**src/rtl/phase_seq_pkg.sv**
```systemverilog
// Shared types and boot constants for the phase sequencer.
package phase_seq_pkg;

  typedef enum logic [2:0] {
    ST_INIT,
    ST_HELLO,
    ST_SIZE,
    ST_PROG,
    ST_ACK,
    ST_RUN,
    ST_HALT
  } state_e;

  typedef enum logic {
    SLOT_COMPUTE,
    SLOT_LATCH
  } slot_e;

  localparam logic [7:0] BOOT_BYTE_HELLO = 8'h99;
  localparam logic [7:0] BOOT_BYTE_ACK   = 8'hAA;
  localparam logic [7:0] BOOT_BYTE_NONE  = 8'h00;

  // Byte the host link should emit while the sequencer sits in a given state.
  function automatic logic [7:0] boot_byte(input state_e st);
    case (st)
      ST_HELLO: return BOOT_BYTE_HELLO;
      ST_ACK:   return BOOT_BYTE_ACK;
      default:  return BOOT_BYTE_NONE;
    endcase
  endfunction

endpackage

```
**src/rtl/phase_seq_perf.sv**
```systemverilog
// Performance counters: RUN cycles and retired instructions, wrapping at 2^CNT_W.
module phase_seq_perf #(
  parameter int unsigned CNT_W = 32
) (
  input  logic             clk,
  input  logic             reset_n,
  input  logic             run_active,
  input  logic             instr_done,
  output logic [CNT_W-1:0] cycle_cnt,
  output logic [CNT_W-1:0] instret_cnt
);

  always_ff @(posedge clk) begin
    if (!reset_n) begin
      cycle_cnt   <= '0;
      instret_cnt <= '0;
    end else begin
      if (run_active) cycle_cnt   <= cycle_cnt + CNT_W'(1);
      if (instr_done) instret_cnt <= instret_cnt + CNT_W'(1);
    end
  end

endmodule

```
**src/rtl/phase_sequencer.sv**
```systemverilog
// Boot handshake plus per-stage COMPUTE/LATCH sequencing of a multi-stage core.
// Optional counters (cycle_cnt, instret_cnt) enabled by defining PHASE_SEQ_PERF_EN.
module phase_sequencer
  import phase_seq_pkg::*;
#(
  parameter int unsigned NUM_STAGES = 5,
  parameter int unsigned CNT_W      = 32
) (
  input  logic                  clk,
  input  logic                  reset_n,
  input  logic                  stall,
  input  logic                  halt_req,
  input  logic                  size_fetch_done,
  input  logic                  prog_fetch_done,
  output logic                  tx_req_99,
  output logic                  size_wren,
  output logic                  prog_wren,
  output logic                  tx_req_aa,
  output logic [NUM_STAGES-1:0] stage_act,
  output logic [NUM_STAGES-1:0] latch_wren,
  output logic                  pc_wren,
  output logic                  instr_done,
  output logic                  halted
`ifdef PHASE_SEQ_PERF_EN
  ,
  output logic [CNT_W-1:0]      cycle_cnt,
  output logic [CNT_W-1:0]      instret_cnt
`endif
);

  localparam int unsigned STAGE_W = (NUM_STAGES > 1) ? $clog2(NUM_STAGES) : 1;
  localparam logic [STAGE_W-1:0] LAST_STAGE = STAGE_W'(NUM_STAGES - 1);

  if (NUM_STAGES < 2 || NUM_STAGES > 16 || CNT_W < 1) begin : g_param_check
    $error("phase_sequencer: parameter out of range");
  end

  state_e               state_q, state_d;
  slot_e                slot_q, slot_d;
  logic [STAGE_W-1:0]   stage_q, stage_d;
  logic                 halt_pend_q, halt_pend_d;
  logic [NUM_STAGES-1:0] stage_onehot;

  assign stage_onehot = NUM_STAGES'(1) << stage_q;

  always_ff @(posedge clk) begin
    if (!reset_n) begin
      state_q     <= ST_INIT;
      slot_q      <= SLOT_COMPUTE;
      stage_q     <= '0;
      halt_pend_q <= 1'b0;
    end else begin
      state_q     <= state_d;
      slot_q      <= slot_d;
      stage_q     <= stage_d;
      halt_pend_q <= halt_pend_d;
    end
  end

  // Next state; a pending halt is honoured only at the instruction wrap.
  always_comb begin
    state_d     = state_q;
    slot_d      = slot_q;
    stage_d     = stage_q;
    halt_pend_d = halt_pend_q;
    case (state_q)
      ST_INIT:  state_d = ST_HELLO;
      ST_HELLO: state_d = ST_SIZE;
      ST_SIZE:  if (size_fetch_done) state_d = ST_PROG;
      ST_PROG:  if (prog_fetch_done) state_d = ST_ACK;
      ST_ACK: begin
        state_d = ST_RUN;
        stage_d = '0;
        slot_d  = SLOT_COMPUTE;
      end
      ST_RUN: begin
        if (halt_req) halt_pend_d = 1'b1;
        if (!stall) begin
          if (slot_q == SLOT_COMPUTE) begin
            slot_d = SLOT_LATCH;
          end else begin
            slot_d = SLOT_COMPUTE;
            if (stage_q == LAST_STAGE) begin
              stage_d = '0;
              if (halt_pend_q || halt_req) state_d = ST_HALT;
            end else begin
              stage_d = stage_q + STAGE_W'(1);
            end
          end
        end
      end
      ST_HALT:  state_d = ST_HALT;
      default:  state_d = ST_INIT;
    endcase
  end

  // Outputs; an asserted reset_n-low cycle suppresses every enable immediately.
  always_comb begin
    tx_req_99  = 1'b0;
    size_wren  = 1'b0;
    prog_wren  = 1'b0;
    tx_req_aa  = 1'b0;
    stage_act  = '0;
    latch_wren = '0;
    pc_wren    = 1'b0;
    instr_done = 1'b0;
    halted     = 1'b0;
    if (reset_n) begin
      tx_req_99 = (boot_byte(state_q) == BOOT_BYTE_HELLO);
      tx_req_aa = (boot_byte(state_q) == BOOT_BYTE_ACK);
      size_wren = (state_q == ST_SIZE);
      prog_wren = (state_q == ST_PROG);
      halted    = (state_q == ST_HALT);
      if (state_q == ST_RUN) begin
        stage_act = stage_onehot;
        if (slot_q == SLOT_LATCH && !stall) begin
          latch_wren = stage_onehot;
          if (stage_q == LAST_STAGE) begin
            pc_wren    = 1'b1;
            instr_done = 1'b1;
          end
        end
      end
    end
  end

`ifdef PHASE_SEQ_PERF_EN
  phase_seq_perf #(
    .CNT_W (CNT_W)
  ) u_perf (
    .clk         (clk),
    .reset_n     (reset_n),
    .run_active  (state_q == ST_RUN),
    .instr_done  (instr_done),
    .cycle_cnt   (cycle_cnt),
    .instret_cnt (instret_cnt)
  );
`endif

endmodule

```
**config.mk**
```make
export PLATFORM = asap7
export DESIGN_NAME = phase_sequencer
export DESIGN_NICKNAME = d
export VERILOG_FILES = /design/src/rtl/phase_seq_pkg.sv /design/src/rtl/phase_seq_perf.sv /design/src/rtl/phase_sequencer.sv
export SDC_FILE = /design/constraint.sdc
export NUM_CORES = 1
export LEC_CHECK = 0
export BUFFER_PORTS_ARGS = -buffer_cell BUFx2_ASAP7_75t_R
export CAP_MARGIN = 20
export CORE_MARGIN = 0.75
export CORE_UTILIZATION = 24
export CORNER = WC
export CTS_CLUSTER_DIAMETER = 25
export CTS_CLUSTER_SIZE = 10
export DETAILED_ROUTE_END_ITERATION = 7
export SYNTH_ARGS = -nofsm -noshare
export SYNTH_HDL_FRONTEND = slang
export SYNTH_SLANG_ARGS = --single-unit
```
**constraint.sdc**
```tcl
# times in ps, capacitances in fF
create_clock -name clk -period 400 [get_ports clk]
set_input_delay 20 -clock clk [delete_from_list [all_inputs] [get_ports clk]]
set_output_delay 20 -clock clk [all_outputs]
set_load 2 [all_outputs]
```
**asap7_excerpts/config.mk**
```make
# From asap7/config.mk (excerpt)
# A value set with ?= is a default, which the design's own settings replace.
export DONT_USE_CELLS          = *x1p*_ASAP7* *xp*_ASAP7*
export DONT_USE_CELLS          += SDF* ICG*
export PLACE_DENSITY ?= 0.60
export MIN_ROUTING_LAYER       ?= M2
export MIN_CLK_ROUTING_LAYER   ?= M4
export MAX_ROUTING_LAYER       ?= M7
```
**asap7_excerpts/tech.lef**
```lef
# From asap7/lef/asap7_tech_1x_201209.lef (excerpt)
LAYER M1
  TYPE ROUTING ;
  DIRECTION VERTICAL ;
  PITCH 0.036 ;
  WIDTH 0.018 ;
END M1
LAYER M2
  TYPE ROUTING ;
  DIRECTION HORIZONTAL ;
  WIDTH 0.018 ;
  PITCH 0.045 0.036 ;
END M2
LAYER M3
  TYPE ROUTING ;
  DIRECTION VERTICAL ;
  PITCH 0.036 ;
  WIDTH 0.018 ;
END M3
LAYER M4
  TYPE ROUTING ;
  DIRECTION HORIZONTAL ;
  PITCH 0.048 ;
  WIDTH 0.024 ;
END M4
LAYER M5
  TYPE ROUTING ;
  DIRECTION VERTICAL ;
  PITCH 0.048 ;
  WIDTH 0.024 ;
END M5
LAYER M6
  TYPE ROUTING ;
  DIRECTION HORIZONTAL ;
  PITCH 0.064 ;
  WIDTH 0.032 ;
END M6
LAYER M7
  TYPE ROUTING ;
  DIRECTION VERTICAL ;
  PITCH 0.064 ;
  WIDTH 0.032 ;
  TYPE ROUTING ;
  DIRECTION VERTICAL ;
END M7
# From asap7/lef/asap7sc7p5t_28_R_1x_220121a.lef (excerpt)
SITE asap7sc7p5t
  CLASS CORE ;
  SIZE 0.054 BY 0.270 ;
END asap7sc7p5t
```
**asap7_excerpts/setRC.tcl**
```tcl
# From asap7/setRC.tcl (excerpt)
# kohm/um and fF/um, for estimates until the routed wires are extracted.
set_layer_rc -layer M2 -resistance 4.62311E-02 -capacitance 1.84542E-01
set_layer_rc -layer M3 -resistance 3.63251E-02 -capacitance 1.53955E-01
set_layer_rc -layer M4 -resistance 2.03083E-02 -capacitance 1.89434E-01
set_layer_rc -layer M5 -resistance 1.93005E-02 -capacitance 1.71593E-01
set_layer_rc -layer M6 -resistance 1.18619E-02 -capacitance 1.76146E-01
set_layer_rc -layer M7 -resistance 1.25311E-02 -capacitance 1.47030E-01
set_wire_rc -signal -resistance 3.23151E-02 -capacitance 1.73323E-01
set_wire_rc -clock -resistance 5.13971E-02 -capacitance 1.44549E-01
```
**asap7_excerpts/cells.lib**
```liberty
/* Excerpt of the cell library that the flow read, with its values unchanged. Cells: for some kinds
   of gate, the type with the most instances after synthesis of run 1. It also covers part of the
   worst setup path after layout of run 1. Some of that path's arcs have their delay table, with
   only the index points near the path's slews and loads. The other tables are samples, cut to their
   first index points. All files have the units and conditions of the first. Other cells, attributes
   and tables are omitted. */
/* asap7/lib/NLDM/asap7sc7p5t_AO_RVT_SS_nldm_211120.lib.gz */
library (asap7sc7p5t_AO_RVT_SS_nldm_211120) {
  delay_model : table_lookup;
  capacitive_load_unit (1,ff);
  leakage_power_unit : "1pW";
  time_unit : "1ps";
  voltage_unit : "1V";
  input_threshold_pct_fall : 50;
  input_threshold_pct_rise : 50;
  nom_temperature : 100;
  nom_voltage : 0.63;
  output_threshold_pct_fall : 50;
  output_threshold_pct_rise : 50;
  slew_lower_threshold_pct_fall : 10;
  slew_lower_threshold_pct_rise : 10;
  slew_upper_threshold_pct_fall : 90;
  slew_upper_threshold_pct_rise : 90;
  operating_conditions (PVT_0P63V_100C) {
    process : 1;
    temperature : 100;
    voltage : 0.63;
  }
  cell (AO21x1_ASAP7_75t_R) {
    area : 0.08748;
    leakage_power () {
      value : 1595.57;
    }
    pin (Y) {
      direction : output;
      function : "(A1 * A2) + (B)";
    }
    pin (A1) {
      direction : input;
      capacitance : 0.514506;
    }
    pin (A2) {
      direction : input;
      capacitance : 0.528252;
    }
    pin (B) {
      direction : input;
      capacitance : 0.529141;
    }
  }
}
/* asap7/lib/NLDM/asap7sc7p5t_INVBUF_RVT_SS_nldm_220122.lib.gz */
library (asap7sc7p5t_INVBUF_RVT_SS_nldm_211120) {
  lu_table_template (delay_template_7x7_x1) {
    variable_1 : input_net_transition;
    variable_2 : total_output_net_capacitance;
  }
  cell (BUFx2_ASAP7_75t_R) {
    area : 0.0729;
    pin (Y) {
      direction : output;
      function : "A";
      timing () {
        related_pin : "A";
        timing_sense : positive_unate;
        timing_type : combinational;
        cell_rise (delay_template_7x7_x1) {
          index_1 ("10, 20, 40");
          index_2 ("1.44, 2.88, 5.76");
          values ( \
            "26.3042, 31.6256, 41.1868", \
            "29.897, 35.1704, 44.8399", \
            "36.702, 41.9959, 51.6744" \
          );
        }
      }
    }
    pin (A) {
      direction : input;
      capacitance : 0.5065;
    }
  }
  cell (INVx1_ASAP7_75t_R) {
    area : 0.04374;
    leakage_power () {
      value : 707.158;
    }
    pin (Y) {
      direction : output;
      function : "!A";
    }
    pin (A) {
      direction : input;
      capacitance : 0.578766;
    }
  }
  cell (INVx2_ASAP7_75t_R) {
    area : 0.05832;
    pin (Y) {
      direction : output;
      function : "!A";
      timing () {
        related_pin : "A";
        timing_sense : negative_unate;
        timing_type : combinational;
        cell_rise (delay_template_7x7_x1) {
          index_1 ("40, 80");
          index_2 ("2.88, 5.76");
          values ( \
            "26.0429, 36.1645", \
            "34.8508, 49.1032" \
          );
        }
      }
    }
    pin (A) {
      direction : input;
      capacitance : 1.10936;
    }
  }
}
/* asap7/lib/NLDM/asap7sc7p5t_OA_RVT_SS_nldm_211120.lib.gz */
library (asap7sc7p5t_OA_RVT_SS_nldm_211120) {
  cell (OA21x2_ASAP7_75t_R) {
    area : 0.10206;
    leakage_power () {
      value : 2495.68;
    }
    pin (Y) {
      direction : output;
      function : "(A1 * B) + (A2 * B)";
    }
    pin (A1) {
      direction : input;
      capacitance : 0.513005;
    }
    pin (A2) {
      direction : input;
      capacitance : 0.542924;
    }
    pin (B) {
      direction : input;
      capacitance : 0.531608;
    }
  }
}
/* asap7/lib/NLDM/asap7sc7p5t_SEQ_RVT_SS_nldm_220123.lib */
library (asap7sc7p5t_SEQ_RVT_SS_nldm_220123) {
  lu_table_template (delay_template_7x7) {
    variable_1 : input_net_transition;
    variable_2 : total_output_net_capacitance;
  }
  power_lut_template (passive_power_template_7x1) {
    variable_1 : input_transition_time;
  }
  cell (DFFHQNx1_ASAP7_75t_R) {
    area : 0.2916;
    leakage_power () {
      value : 3148.24;
    }
    pin (QN) {
      direction : output;
      function : "IQN";
      timing () {
        related_pin : "CLK";
        timing_sense : non_unate;
        timing_type : rising_edge;
        cell_fall (delay_template_7x7) {
          index_1 ("20, 40");
          index_2 ("0.72, 1.44, 2.88, 5.76");
          values ( \
            "74.375, 82.6789, 95.7604, 114.813", \
            "81.2066, 89.5065, 102.591, 121.647" \
          );
        }
      }
    }
    pin (CLK) {
      direction : input;
      capacitance : 0.446638;
      internal_power () {
        when : "(!D * !QN)";
        fall_power (passive_power_template_7x1) {
          index_1 ("5, 10, 20");
          values ( \
            "0.451302, 0.449199, 0.445102" \
          );
        }
      }
    }
    pin (D) {
      direction : input;
      capacitance : 0.524726;
    }
    ff (IQN,IQNN) {
      clocked_on : "CLK";
      next_state : "!D";
    }
  }
}
/* asap7/lib/NLDM/asap7sc7p5t_SIMPLE_RVT_SS_nldm_211120.lib.gz */
library (asap7sc7p5t_SIMPLE_RVT_SS_nldm_211120) {
  lu_table_template (delay_template_7x7_x1) {
    variable_1 : input_net_transition;
    variable_2 : total_output_net_capacitance;
  }
  cell (AND3x1_ASAP7_75t_R) {
    area : 0.08748;
    leakage_power () {
      value : 1507.8;
    }
    pin (Y) {
      direction : output;
      function : "(A * B * C)";
    }
    pin (A) {
      direction : input;
      capacitance : 0.548668;
    }
    pin (B) {
      direction : input;
      capacitance : 0.511133;
    }
    pin (C) {
      direction : input;
      capacitance : 0.510343;
    }
  }
  cell (AND3x2_ASAP7_75t_R) {
    area : 0.10206;
    pin (Y) {
      direction : output;
      function : "(A * B * C)";
      timing () {
        related_pin : "C";
        timing_sense : positive_unate;
        timing_type : combinational;
        cell_rise (delay_template_7x7_x1) {
          index_1 ("10, 20, 40");
          index_2 ("1.44, 2.88");
          values ( \
            "42.6967, 49.3225", \
            "44.7684, 51.4141", \
            "48.6515, 55.1477" \
          );
        }
      }
    }
    pin (A) {
      direction : input;
      capacitance : 0.548068;
    }
    pin (B) {
      direction : input;
      capacitance : 0.509482;
    }
    pin (C) {
      direction : input;
      capacitance : 0.542222;
    }
  }
  cell (AND3x4_ASAP7_75t_R) {
    area : 0.20412;
    pin (Y) {
      direction : output;
      function : "(A * B * C)";
      timing () {
        related_pin : "C";
        timing_sense : positive_unate;
        timing_type : combinational;
        cell_rise (delay_template_7x7_x1) {
          index_1 ("20, 40, 80, 160");
          index_2 ("2.88, 5.76");
          values ( \
            "44.1928, 50.754", \
            "48.4401, 54.904", \
            "55.1856, 61.9161", \
            "65.048, 72.0833" \
          );
        }
      }
    }
    pin (A) {
      direction : input;
      capacitance : 0.929651;
    }
    pin (B) {
      direction : input;
      capacitance : 0.88764;
    }
    pin (C) {
      direction : input;
      capacitance : 0.919501;
    }
  }
  cell (AND4x2_ASAP7_75t_R) {
    area : 0.11664;
    pin (Y) {
      direction : output;
      function : "(A * B * C * D)";
      timing () {
        related_pin : "C";
        timing_sense : positive_unate;
        timing_type : combinational;
        cell_rise (delay_template_7x7_x1) {
          index_1 ("20, 40");
          index_2 ("1.44, 2.88, 5.76");
          values ( \
            "54.8597, 62.2487, 74.3308", \
            "58.8038, 66.2032, 78.2131" \
          );
        }
      }
    }
    pin (A) {
      direction : input;
      capacitance : 0.551918;
    }
    pin (B) {
      direction : input;
      capacitance : 0.510145;
    }
    pin (C) {
      direction : input;
      capacitance : 0.506516;
    }
    pin (D) {
      direction : input;
      capacitance : 0.524189;
    }
  }
}
```
Yosys cells after proc, flatten, opt, wreduce, memory -nomap -nowiden. Index checks and enable logic that the tools add are counted.

Mux-type cells: 30. Add/subtract/negate cells: 1. Reduce and logical (&&, ||, !) cells: 9. Shift-type cells: 1. Equality and inequality tests: 15.

Operators with widths (count): 3-bit 2-to-1 mux (9); 5-bit 2-to-1 mux (5); 3-bit one-hot mux with 7 select lines (1); 8-bit equality test (second input constant) (2); 8-bit one-hot mux with 2 select lines (1); 3-bit equality test (second input constant) (4); 2-bit != test (second input constant) (6); 1-bit 2-to-1 mux (11); 8-bit 2-to-1 mux (1); 3-bit by 2-bit equality test with 1-bit output (second input constant) (2); 3-bit one-hot mux with 2 select lines (1); 6-bit AND reduction (1); 1-bit by 3-bit << shifter with 5-bit output (first input constant) (1); 2-bit AND reduction (2); 3-bit by 1-bit adder with 3-bit output (second input constant) (1); 3-bit by 1-bit equality test with 1-bit output (second input constant) (1); 3-bit zero test (1); 3-bit AND reduction (1); 1-bit one-hot mux with 2 select lines (1); 2-bit nonzero test (1); 1-bit logical AND (1); 1-bit zero test (1); 1-bit logical OR (1).

Output and inout bits: 17. Input port bits: 6. Logic and storage cells: 60. Bits in registers: 8.

Longest topological paths before layout. Gate-level depths: netlist of run 1.

Depth in word-level cells: 6. Mapped depth: 5. Mapped depth without buffers: 4.

Worst setup path after synthesis of run 1. Ideal clock, no wire load.

Path kind: register to output. Start: reg stage_q[2]. End: out latch_wren[4]. Required time: 380.0 ps. Cell stages (with the launch flop): 6. Path buffers: 1. Setup slack: 68.3 ps. Data arrival time: 311.7 ps. Cells stage by stage: DFFHQNx1 -> INVx1 -> AND3x1 -> AND3x2 -> AND2x2 -> BUFx2.

Word-level cells in the longest chain between the ends: 4.

RTL lines: start, declared (line phase_sequencer.sv:40) `logic [STAGE_W-1:0] stage_q, stage_d;`; start signal, assigned (line phase_sequencer.sv:55) `stage_q <= stage_d;`; 1-bit by 3-bit << shifter with 5-bit output (line phase_sequencer.sv:44) `assign stage_onehot = NUM_STAGES'(1) << stage_q;`; 5-bit 2-to-1 mux (line phase_sequencer.sv:116) `if (slot_q == SLOT_LATCH && !stall) begin`; 5-bit 2-to-1 mux (line phase_sequencer.sv:114) `if (state_q == ST_RUN) begin`; 5-bit 2-to-1 mux (line phase_sequencer.sv:108) `if (reset_n) begin`; end, declared (line phase_sequencer.sv:20) `output logic [NUM_STAGES-1:0] latch_wren,`.

No other way between the ends.

Worst setup path in the final report of run 1.
Start: reg state_q[2]. End: out latch_wren[0].

Word-level cells in the longest chain between the ends: 3.

RTL lines: start, declared (line phase_sequencer.sv:38) `state_e state_q, state_d;`; start signal, assigned (line phase_sequencer.sv:53) `state_q <= state_d;`; 3-bit equality test (line phase_sequencer.sv:114); 5-bit 2-to-1 mux (line phase_sequencer.sv:114); 5-bit 2-to-1 mux (line phase_sequencer.sv:108).

No other way between the ends.

Cells and area after synthesis of run 1, for the excerpt's cell types.
Instances and area: DFFHQNx1 (count 8, area 2.333 um^2); AO21x1 (count 6, area 0.525 um^2); INVx1 (count 6, area 0.262 um^2); OA21x2 (count 5, area 0.510 um^2); AND3x1 (count 5, area 0.437 um^2); AND4x2 (count 4, area 0.467 um^2); AND3x2 (count 4, area 0.408 um^2); BUFx2 (count 4, area 0.292 um^2); INVx2 (count 2, area 0.117 um^2); AND3x4 (count 1, area 0.204 um^2); other types (17) (count 35, area 3.951 um^2); total (count 80, area 9.506 um^2).

Cell delays on the worst setup path of the routed design of run 1. Extracted parasitics: loads include the wires, and delays are computed at the effective capacitance, not at the whole load.

Path kind: register to output. Clock arrival at the launching flip-flop: 55.3 ps.

Arc by arc: DFFHQNx1 (timing arc CLK->QN, edges rise->fall, wire delay to the input 0.0 ps, input transition 25.7 ps, output load 1.67 fF, arc delay 86.7 ps); INVx2 (timing arc A->Y, edges fall->rise, wire delay to the input 0.1 ps, input transition 42.7 ps, output load 4.26 fF, arc delay 31.3 ps); AND3x4 (timing arc C->Y, edges rise->rise, wire delay to the input 0.8 ps, input transition 40.9 ps, output load 5.55 fF, arc delay 54.4 ps); AND4x2 (timing arc C->Y, edges rise->rise, wire delay to the input 0.5 ps, input transition 32.3 ps, output load 2.45 fF, arc delay 62.4 ps); AND3x2 (timing arc C->Y, edges rise->rise, wire delay to the input 0.1 ps, input transition 34.6 ps, output load 0.71 fF, arc delay 44.3 ps); BUFx2 (timing arc A->Y, edges rise->rise, wire delay to the input 0.1 ps, input transition 20.2 ps, output load 2.23 fF, arc delay 32.8 ps).

Data arrival time: 368.8 ps. Required time: 380.0 ps. Setup slack: 11.2 ps.

==> reports/summary.md, run 1 <==
• most frequent cell after synthesis: DFFHQNx1_ASAP7_75t_R
• worst slew slack as a fraction of its limit: 62.7%
• drt via density: 5.60
• reg2reg start: state_q[2]
• number of cells produced by synthesis: 80
• RSZ-0062 raised after global routing: no
• pin count of the biggest net entering global routing: 17
• total number of clock tree sinks: 8
• critical-path maximum fanout: 9
• Skew-Pair Late Insertion Delay: 55 ps
• critical path capture point type: output pin
• portion of the post-synthesis area used by sequential elements: 24.5%
• share of synthesized flip-flops with an asynchronous set or reset: 0%
• Post-DP Area: 11.9 um^2
• Worst setup startpoint: state_q[2]
• Area growth syn-to-layout: 32.1%
• status: complete, no violations
• number of clock buffers inserted by TritonCTS: 3
• type of the tightest min-delay check: input pin to register
• power density over the cells: 3410 nW/um^2
• final design instance area without fill: 12.6 um^2
• minimum setup slack in the final design: 11.2 ps
• Ant. Diodes: 0
• drc violations: 0
• Worst IR Drop VDD: 0.000743 V
• synthesized flop and latch total: 8
• Site Rows: 23
• total via count in the routed design: 857
• Commonest cells post-synth: DFFHQNx1_ASAP7_75t_R (8), AO21x1_ASAP7_75t_R (6), INVx1_ASAP7_75t_R (6)
• total number of H-tree levels: 1
• Post-Route Setup TNS: 0 ps
• Distinct cells, synth: 27
• Final Wtd Congestion: 0.489
• portion of synthesized cell area occupied by the leading cell type: 24.5%
• die width: 7.79 um
• antenna-violating nets left: 0
• full die area: 60.7 um^2
• critical hold path startpoint: prog_fetch_done
• final clock period utilization by the worst path: 97.2%
• Die Height: 7.79 um
• top post-synthesis cells by area: DFFHQNx1_ASAP7_75t_R (25%), AO21x1_ASAP7_75t_R (5.5%), OA21x2_ASAP7_75t_R (5.4%)
• # setup viols final: 0
• via count of the first global-routing pass: 812
• routed length per placed instance: 1.37 um
• LEAKAGE: 181 nW
• final core utilization: 32.3%
• critical path data arrival time: 369 ps
• # IOs: 23
• root buffer cell: BUFx2_ASAP7_75t_R
• worst-case setup slack after placement: 61.3 ps
• number of detailed-routing iterations run before antenna repair: 2
• clock-pin slew reported for the worst setup and hold paths after clock tree synthesis: 26 ps
• f_max: 2.57 GHz
• dpl hpwl: 154 um
• fin. max-slew vios: 0
• warning count from the yosys run: 1
• Final Hold Viols: 0
• maximum capacitance violations: 0
• routed wire length: 209 um
• GR Util All Layers: 4.55%
• Hold-fix buffers, CTS: 0
• cell area after technology mapping: 9.51 um^2
• core area: 38.9 um^2
• post-synthesis cell type with the largest combined area: DFFHQNx1_ASAP7_75t_R
• number of nets in the layout: 115
• type of the setup path with the least slack: register to output pin
• setup clock skew after layout: 4.31 ps
• Initial Util: 24.4%
• wire length of the first global-routing pass: 352 um
• share of cells above drive strength 1: 57.0%
• post-synthesis net count: 86
• DRC marker count from the first detailed-route iteration: 8
• required time of the critical path: 380 ps
• CTS tree: built
• shortest clock period the worst path allows after layout: 389 ps
• slew at the pin closest to its max-slew limit: 119 ps
• number of buffers on the longest clock path: 2
• post-route worst hold slack: 6.49 ps
• Avg Inst Size Synth: 0.119 um^2
• overflow left after global routing: 0
• category of the worst setup path launch point: register
• number of buffers added on ports: 22
• most frequently used flop master after synthesis: DFFHQNx1_ASAP7_75t_R
[critical path, stage by stage, from the launching register on]
cell and delay [ps]:
DFFHQNx1_ASAP7_75t_R 87, INVx2_ASAP7_75t_R 31, AND3x4_ASAP7_75t_R 54, AND4x2_ASAP7_75t_R 62, AND3x2_ASAP7_75t_R 44, BUFx2_ASAP7_75t_R 33
[where the power goes]
group          leakage (nW)  switching (mW)  internal [mW]
logic                   157         0.00596        0.00435
clock network          2.83         0.00623        0.00596
registers              20.9        0.000464         0.0196
[cells by family (layout without fill, tap and decap cells)]
| family | count (synthesis) | count (layout) | share of synthesized area (%) |
|---|---|---|---|
| AOI/OAI and AO/OA | 19 | 19 | 22.4 |
| buffers and inverters | 17 | 44 | 14.4 |
| DFF | 8 | 8 | 24.5 |
| and+or+nand+nor | 36 | 36 | 38.7 |
[worst paths after layout]
| path | to | depth (start not counted) | slack [ps] |
|---|---|---|---|
| max | latch_wren[0] | 5 | 11 |
| min | state_q[1] | 3 | 6 |
| max reg2reg | stage_q[1] | 5 | 52 |
| min reg2reg | slot_q | 2 | 113 |
[layout by cell type, fill, tap and decap left out]
cell | Yosys | routed
AND2x2_ASAP7_75t_R | 3 | 3
AND3x1_ASAP7_75t_R | 5 | 5
AND3x2_ASAP7_75t_R | 4 | 4
AND3x4_ASAP7_75t_R | 1 | 1
AND4x1_ASAP7_75t_R | 4 | 3
AND4x2_ASAP7_75t_R | 4 | 5
AND5x1_ASAP7_75t_R | 3 | 3
AO21x1_ASAP7_75t_R | 6 | 6
AOI211x1_ASAP7_75t_R | 1 | 1
AOI21x1_ASAP7_75t_R | 3 | 3
BUFx2_ASAP7_75t_R | 4 | 35
DFFHQNx1_ASAP7_75t_R | 8 | 8
INVx1_ASAP7_75t_R | 6 | 5
INVx2_ASAP7_75t_R | 2 | 3
INVx6_ASAP7_75t_R | 1 | 1
NAND2x1_ASAP7_75t_R | 2 | 2
NOR2x1_ASAP7_75t_R | 5 | 5
OA211x2_ASAP7_75t_R | 1 | 1
OA21x2_ASAP7_75t_R | 5 | 5
OA31x2_ASAP7_75t_R | 1 | 1
OAI21x1_ASAP7_75t_R | 2 | 2
OR3x1_ASAP7_75t_R | 2 | 2
OR4x2_ASAP7_75t_R | 2 | 2
OR5x1_ASAP7_75t_R | 1 | 1
[area by class of cell]
class | instances | area [um^2]
fill | 214 | 26.3
clock buffer | 3 | 0.219
inverter | 9 | 0.510
timing repair buffer | 32 | 2.33
tap | 46 | 1.34
multi-input combinational | 55 | 5.82
sequential | 8 | 2.33
[through the flow]
stage	power, mW	std cells
after floorplan	0.0293	80
after global placement	0.0302	144
after detailed placement	0.0302	144
after CTS	0.0426	149
final	0.0428	153
after global routing	0.0444	153
[what timing repair did]
action | in CTS | in global routing
setup buffers | 2 | 4
setup endpoints to repair | 3 | 3
resized for setup | 1 | 1
[flip-flops by register name (all words and copies together), names as in the netlist]
signal and count:
halt_pend_q 1, slot_q 1, stage_q 3, state_q 3
[per-layer routing]
| metal | GRT usage [%] | wire, um | part of all wire (%) |
|---|---|---|---|
| M6 | 0 | 0 | 0 |
| M7 | 0 | 0 | 0 |
| M4 | 2.33 | 23 | 11 |
| M3 | 7.52 | 87 | 42 |
| M2 | 10.6 | 87 | 42 |
| M5 | 2.01 | 11 | 5.3 |
(Power assumes the default switching activity.)
==> inputs of run 2 (changes only) <==
--- a/config.mk
+++ b/config.mk
@@ -13,6 +13,7 @@
 export CTS_CLUSTER_DIAMETER = 25
 export CTS_CLUSTER_SIZE = 10
 export DETAILED_ROUTE_END_ITERATION = 7
+export RECOVER_POWER = 100
 export SYNTH_ARGS = -nofsm -noshare
 export SYNTH_HDL_FRONTEND = slang
 export SYNTH_SLANG_ARGS = --single-unit
==> run 2 against run 1 <==
  * Final cell count unchanged
  * Maximum frequency hardly changed
  * Critical endpoint unchanged
  * Register-to-register slack got worse by 6 ps
  * Largest power group unchanged
  * Worst hold slack got worse by 0.49 ps
  * Sequential power about the same
  * Total power shrank 0.93%
  * Highest routed layer unchanged
  * Count of clock-buffer cells in the layout is the same
  * Critical path depth is the same
==> reports/summary.md, run 2 (synthesis results as in run 1) <==
• CTS tree: built
• critical path data arrival time: 369 ps, about the same
• die width: 7.79 um, unchanged
• core area: 38.9 um^2, unchanged
• # IOs: 23, unchanged
• Site Rows: 23, unchanged
• setup clock skew after layout: 4.33 ps, +0.0151 ps
• Worst setup startpoint: state_q[2]
• wire length of the first global-routing pass: 352 um, unchanged
• dpl hpwl: 154 um, unchanged
• slew at the pin closest to its max-slew limit: 120 ps, +0.374 ps
• overflow left after global routing: 0, unchanged
• f_max: 2.57 GHz, about the same
• shortest clock period the worst path allows after layout: 389 ps, -0.174 ps
• final design instance area without fill: 12.5 um^2, -0.58%
• critical hold path startpoint: prog_fetch_done
• critical-path maximum fanout: 9, unchanged
• type of the tightest min-delay check: input pin to register
• full die area: 60.7 um^2, unchanged
• Post-DP Area: 11.9 um^2, unchanged
• share of cells above drive strength 1: 56.1%, -0.93 points
• Post-Route Setup TNS: 0 ps, unchanged
• GR Util All Layers: 4.55%, unchanged
• category of the worst setup path launch point: register
• Area growth syn-to-layout: 31.3%
• Final Hold Viols: 0, unchanged
• number of buffers on the longest clock path: 2, unchanged
• DRC marker count from the first detailed-route iteration: 3, -5
• fill cell instance count of the final layout: 216, +0.93%
• M4 routed wirelength: 22 um, -4.3%
• final clock period utilization by the worst path: 97.2%, about the same
• Skew-Pair Late Insertion Delay: 55 ps, about the same
• length of routed M3 wiring: 84 um, -3.4%
• number of detailed-routing iterations run before antenna repair: 2, unchanged
• power density over the cells: 3400 nW/um^2, -0.36%
• minimum setup slack in the final design: 11.4 ps, +0.174 ps
• type of the setup path with the least slack: register to output pin
• LEAKAGE: 178 nW, -1.6%
• Die Height: 7.79 um, unchanged
• clock-pin slew reported for the worst setup and hold paths after clock tree synthesis: 26 ps, about the same
• worst slew slack as a fraction of its limit: 62.6%, -0.12 points
• maximum capacitance violations: 0, unchanged
• # setup viols final: 0, unchanged
• largest registers ranked by flip-flop count: stage_q: 3 flops, state_q: 3 flops
• total number of H-tree levels: 1, unchanged
• worst-case setup slack after placement: 61.3 ps, unchanged
• required time of the critical path: 380 ps, about the same
• total number of clock tree sinks: 8, unchanged
• RSZ-0062 raised after global routing: no
• status: complete, no violations
• via count of the first global-routing pass: 812, unchanged
• critical path capture point type: output pin
• root buffer cell: BUFx2_ASAP7_75t_R
• fin. max-slew vios: 0, unchanged
• leading cell types in the layout, fill and taps excluded: BUFx2_ASAP7_75t_R (35), DFFHQNx1_ASAP7_75t_R (8), INVx1_ASAP7_75t_R (6), AO21x1_ASAP7_75t_R (6)
• number of nets in the layout: 115, unchanged
• total via count in the routed design: 844, -1.5%
• post-route M2 wirelength: 90 um, +3.4%
• Initial Util: 24.4%, unchanged
• Hold-fix buffers, CTS: 0, unchanged
• Ant. Diodes: 0, unchanged
• Final Wtd Congestion: 0.489, unchanged
• antenna-violating nets left: 0, unchanged
• routed wire length: 208 um, -0.48%
• routed length per placed instance: 1.36 um, -0.48%
• drt via density: 5.52, -1.5%
• most common cell after layout, fill and taps aside: BUFx2_ASAP7_75t_R
• pin count of the biggest net entering global routing: 17, unchanged
• number of buffers added on ports: 22, unchanged
• number of clock buffers inserted by TritonCTS: 3, unchanged
• drc violations: 0, unchanged
• reg2reg start: state_q[1]
• Worst IR Drop VDD: 0.000724 V, -2.5%
[run 2: metal layers]
| metal | GRT usage (%) | share of wire [%] | up-vias |
|---|---|---|---|
| M5 | 2.01 | 5.3 | 0 |
| M3 | 7.52 | 40 | 46 |
| M1 | - | - | 343 |
| M4 | 2.33 | 11 | 14 |
| M6 | 0 | 0 | 0 |
| M2 | 10.6 | 43 | 441 |
| M7 | 0 | 0 | - |
[run 2: critical path: stages, from the launching register on]
cell and delay (ps):
DFFHQNx1_ASAP7_75t_R 87, INVx2_ASAP7_75t_R 31, AND3x4_ASAP7_75t_R 54, AND4x2_ASAP7_75t_R 62, AND3x2_ASAP7_75t_R 44, BUFx2_ASAP7_75t_R 33
[run 2: worst paths after layout]
check | to | slack [ps] | cells after the start
worst min-delay path | state_q[1] | 6 | 3
worst min register to register | slot_q | 113 | 2
worst max register to register | stage_q[1] | 46 | 6
worst max-delay path | latch_wren[0] | 11 | 5
[run 2: repair_timing]
| item | 4_1_cts | 5_1_grt |
|---|---|---|
| setup buffers | 2 | 4 |
| gates resized for setup | 1 | 1 |
| endpoints found under the setup margin | 3 | 3 |
[run 2: layout make-up]
cell class                      instances  area (um^2)  share of cell area [%]
Sequential cell                         8         2.33                    18.7
Tap cell                               46         1.34                    10.7
Timing Repair Buffer                   32         2.33                    18.7
Multi-Input combinational cell         55         5.82                    46.6
Inverter                                9        0.437                    3.50
Clock buffer                            3        0.219                    1.75
[run 2: power by group]
part / internal, mW / switching [mW]
Clock: 0.00596 / 0.00624
Combinational: 0.00421 / 0.00569
Sequential: 0.0197 / 0.000464
Total: 0.0298 / 0.0124
[run 2: per-stage QoR]
stage                     util, %  hold WS [ps]  total power [mW]  instances
after detailed placement     30.5          69.2            0.0302        144
after CTS                    31.5          6.85            0.0426        149
after global routing         32.1          7.64            0.0440        153
after global placement       30.5          70.9            0.0302        144
after floorplan                 -          38.1            0.0293         80
final                        32.1          6.01            0.0424        153
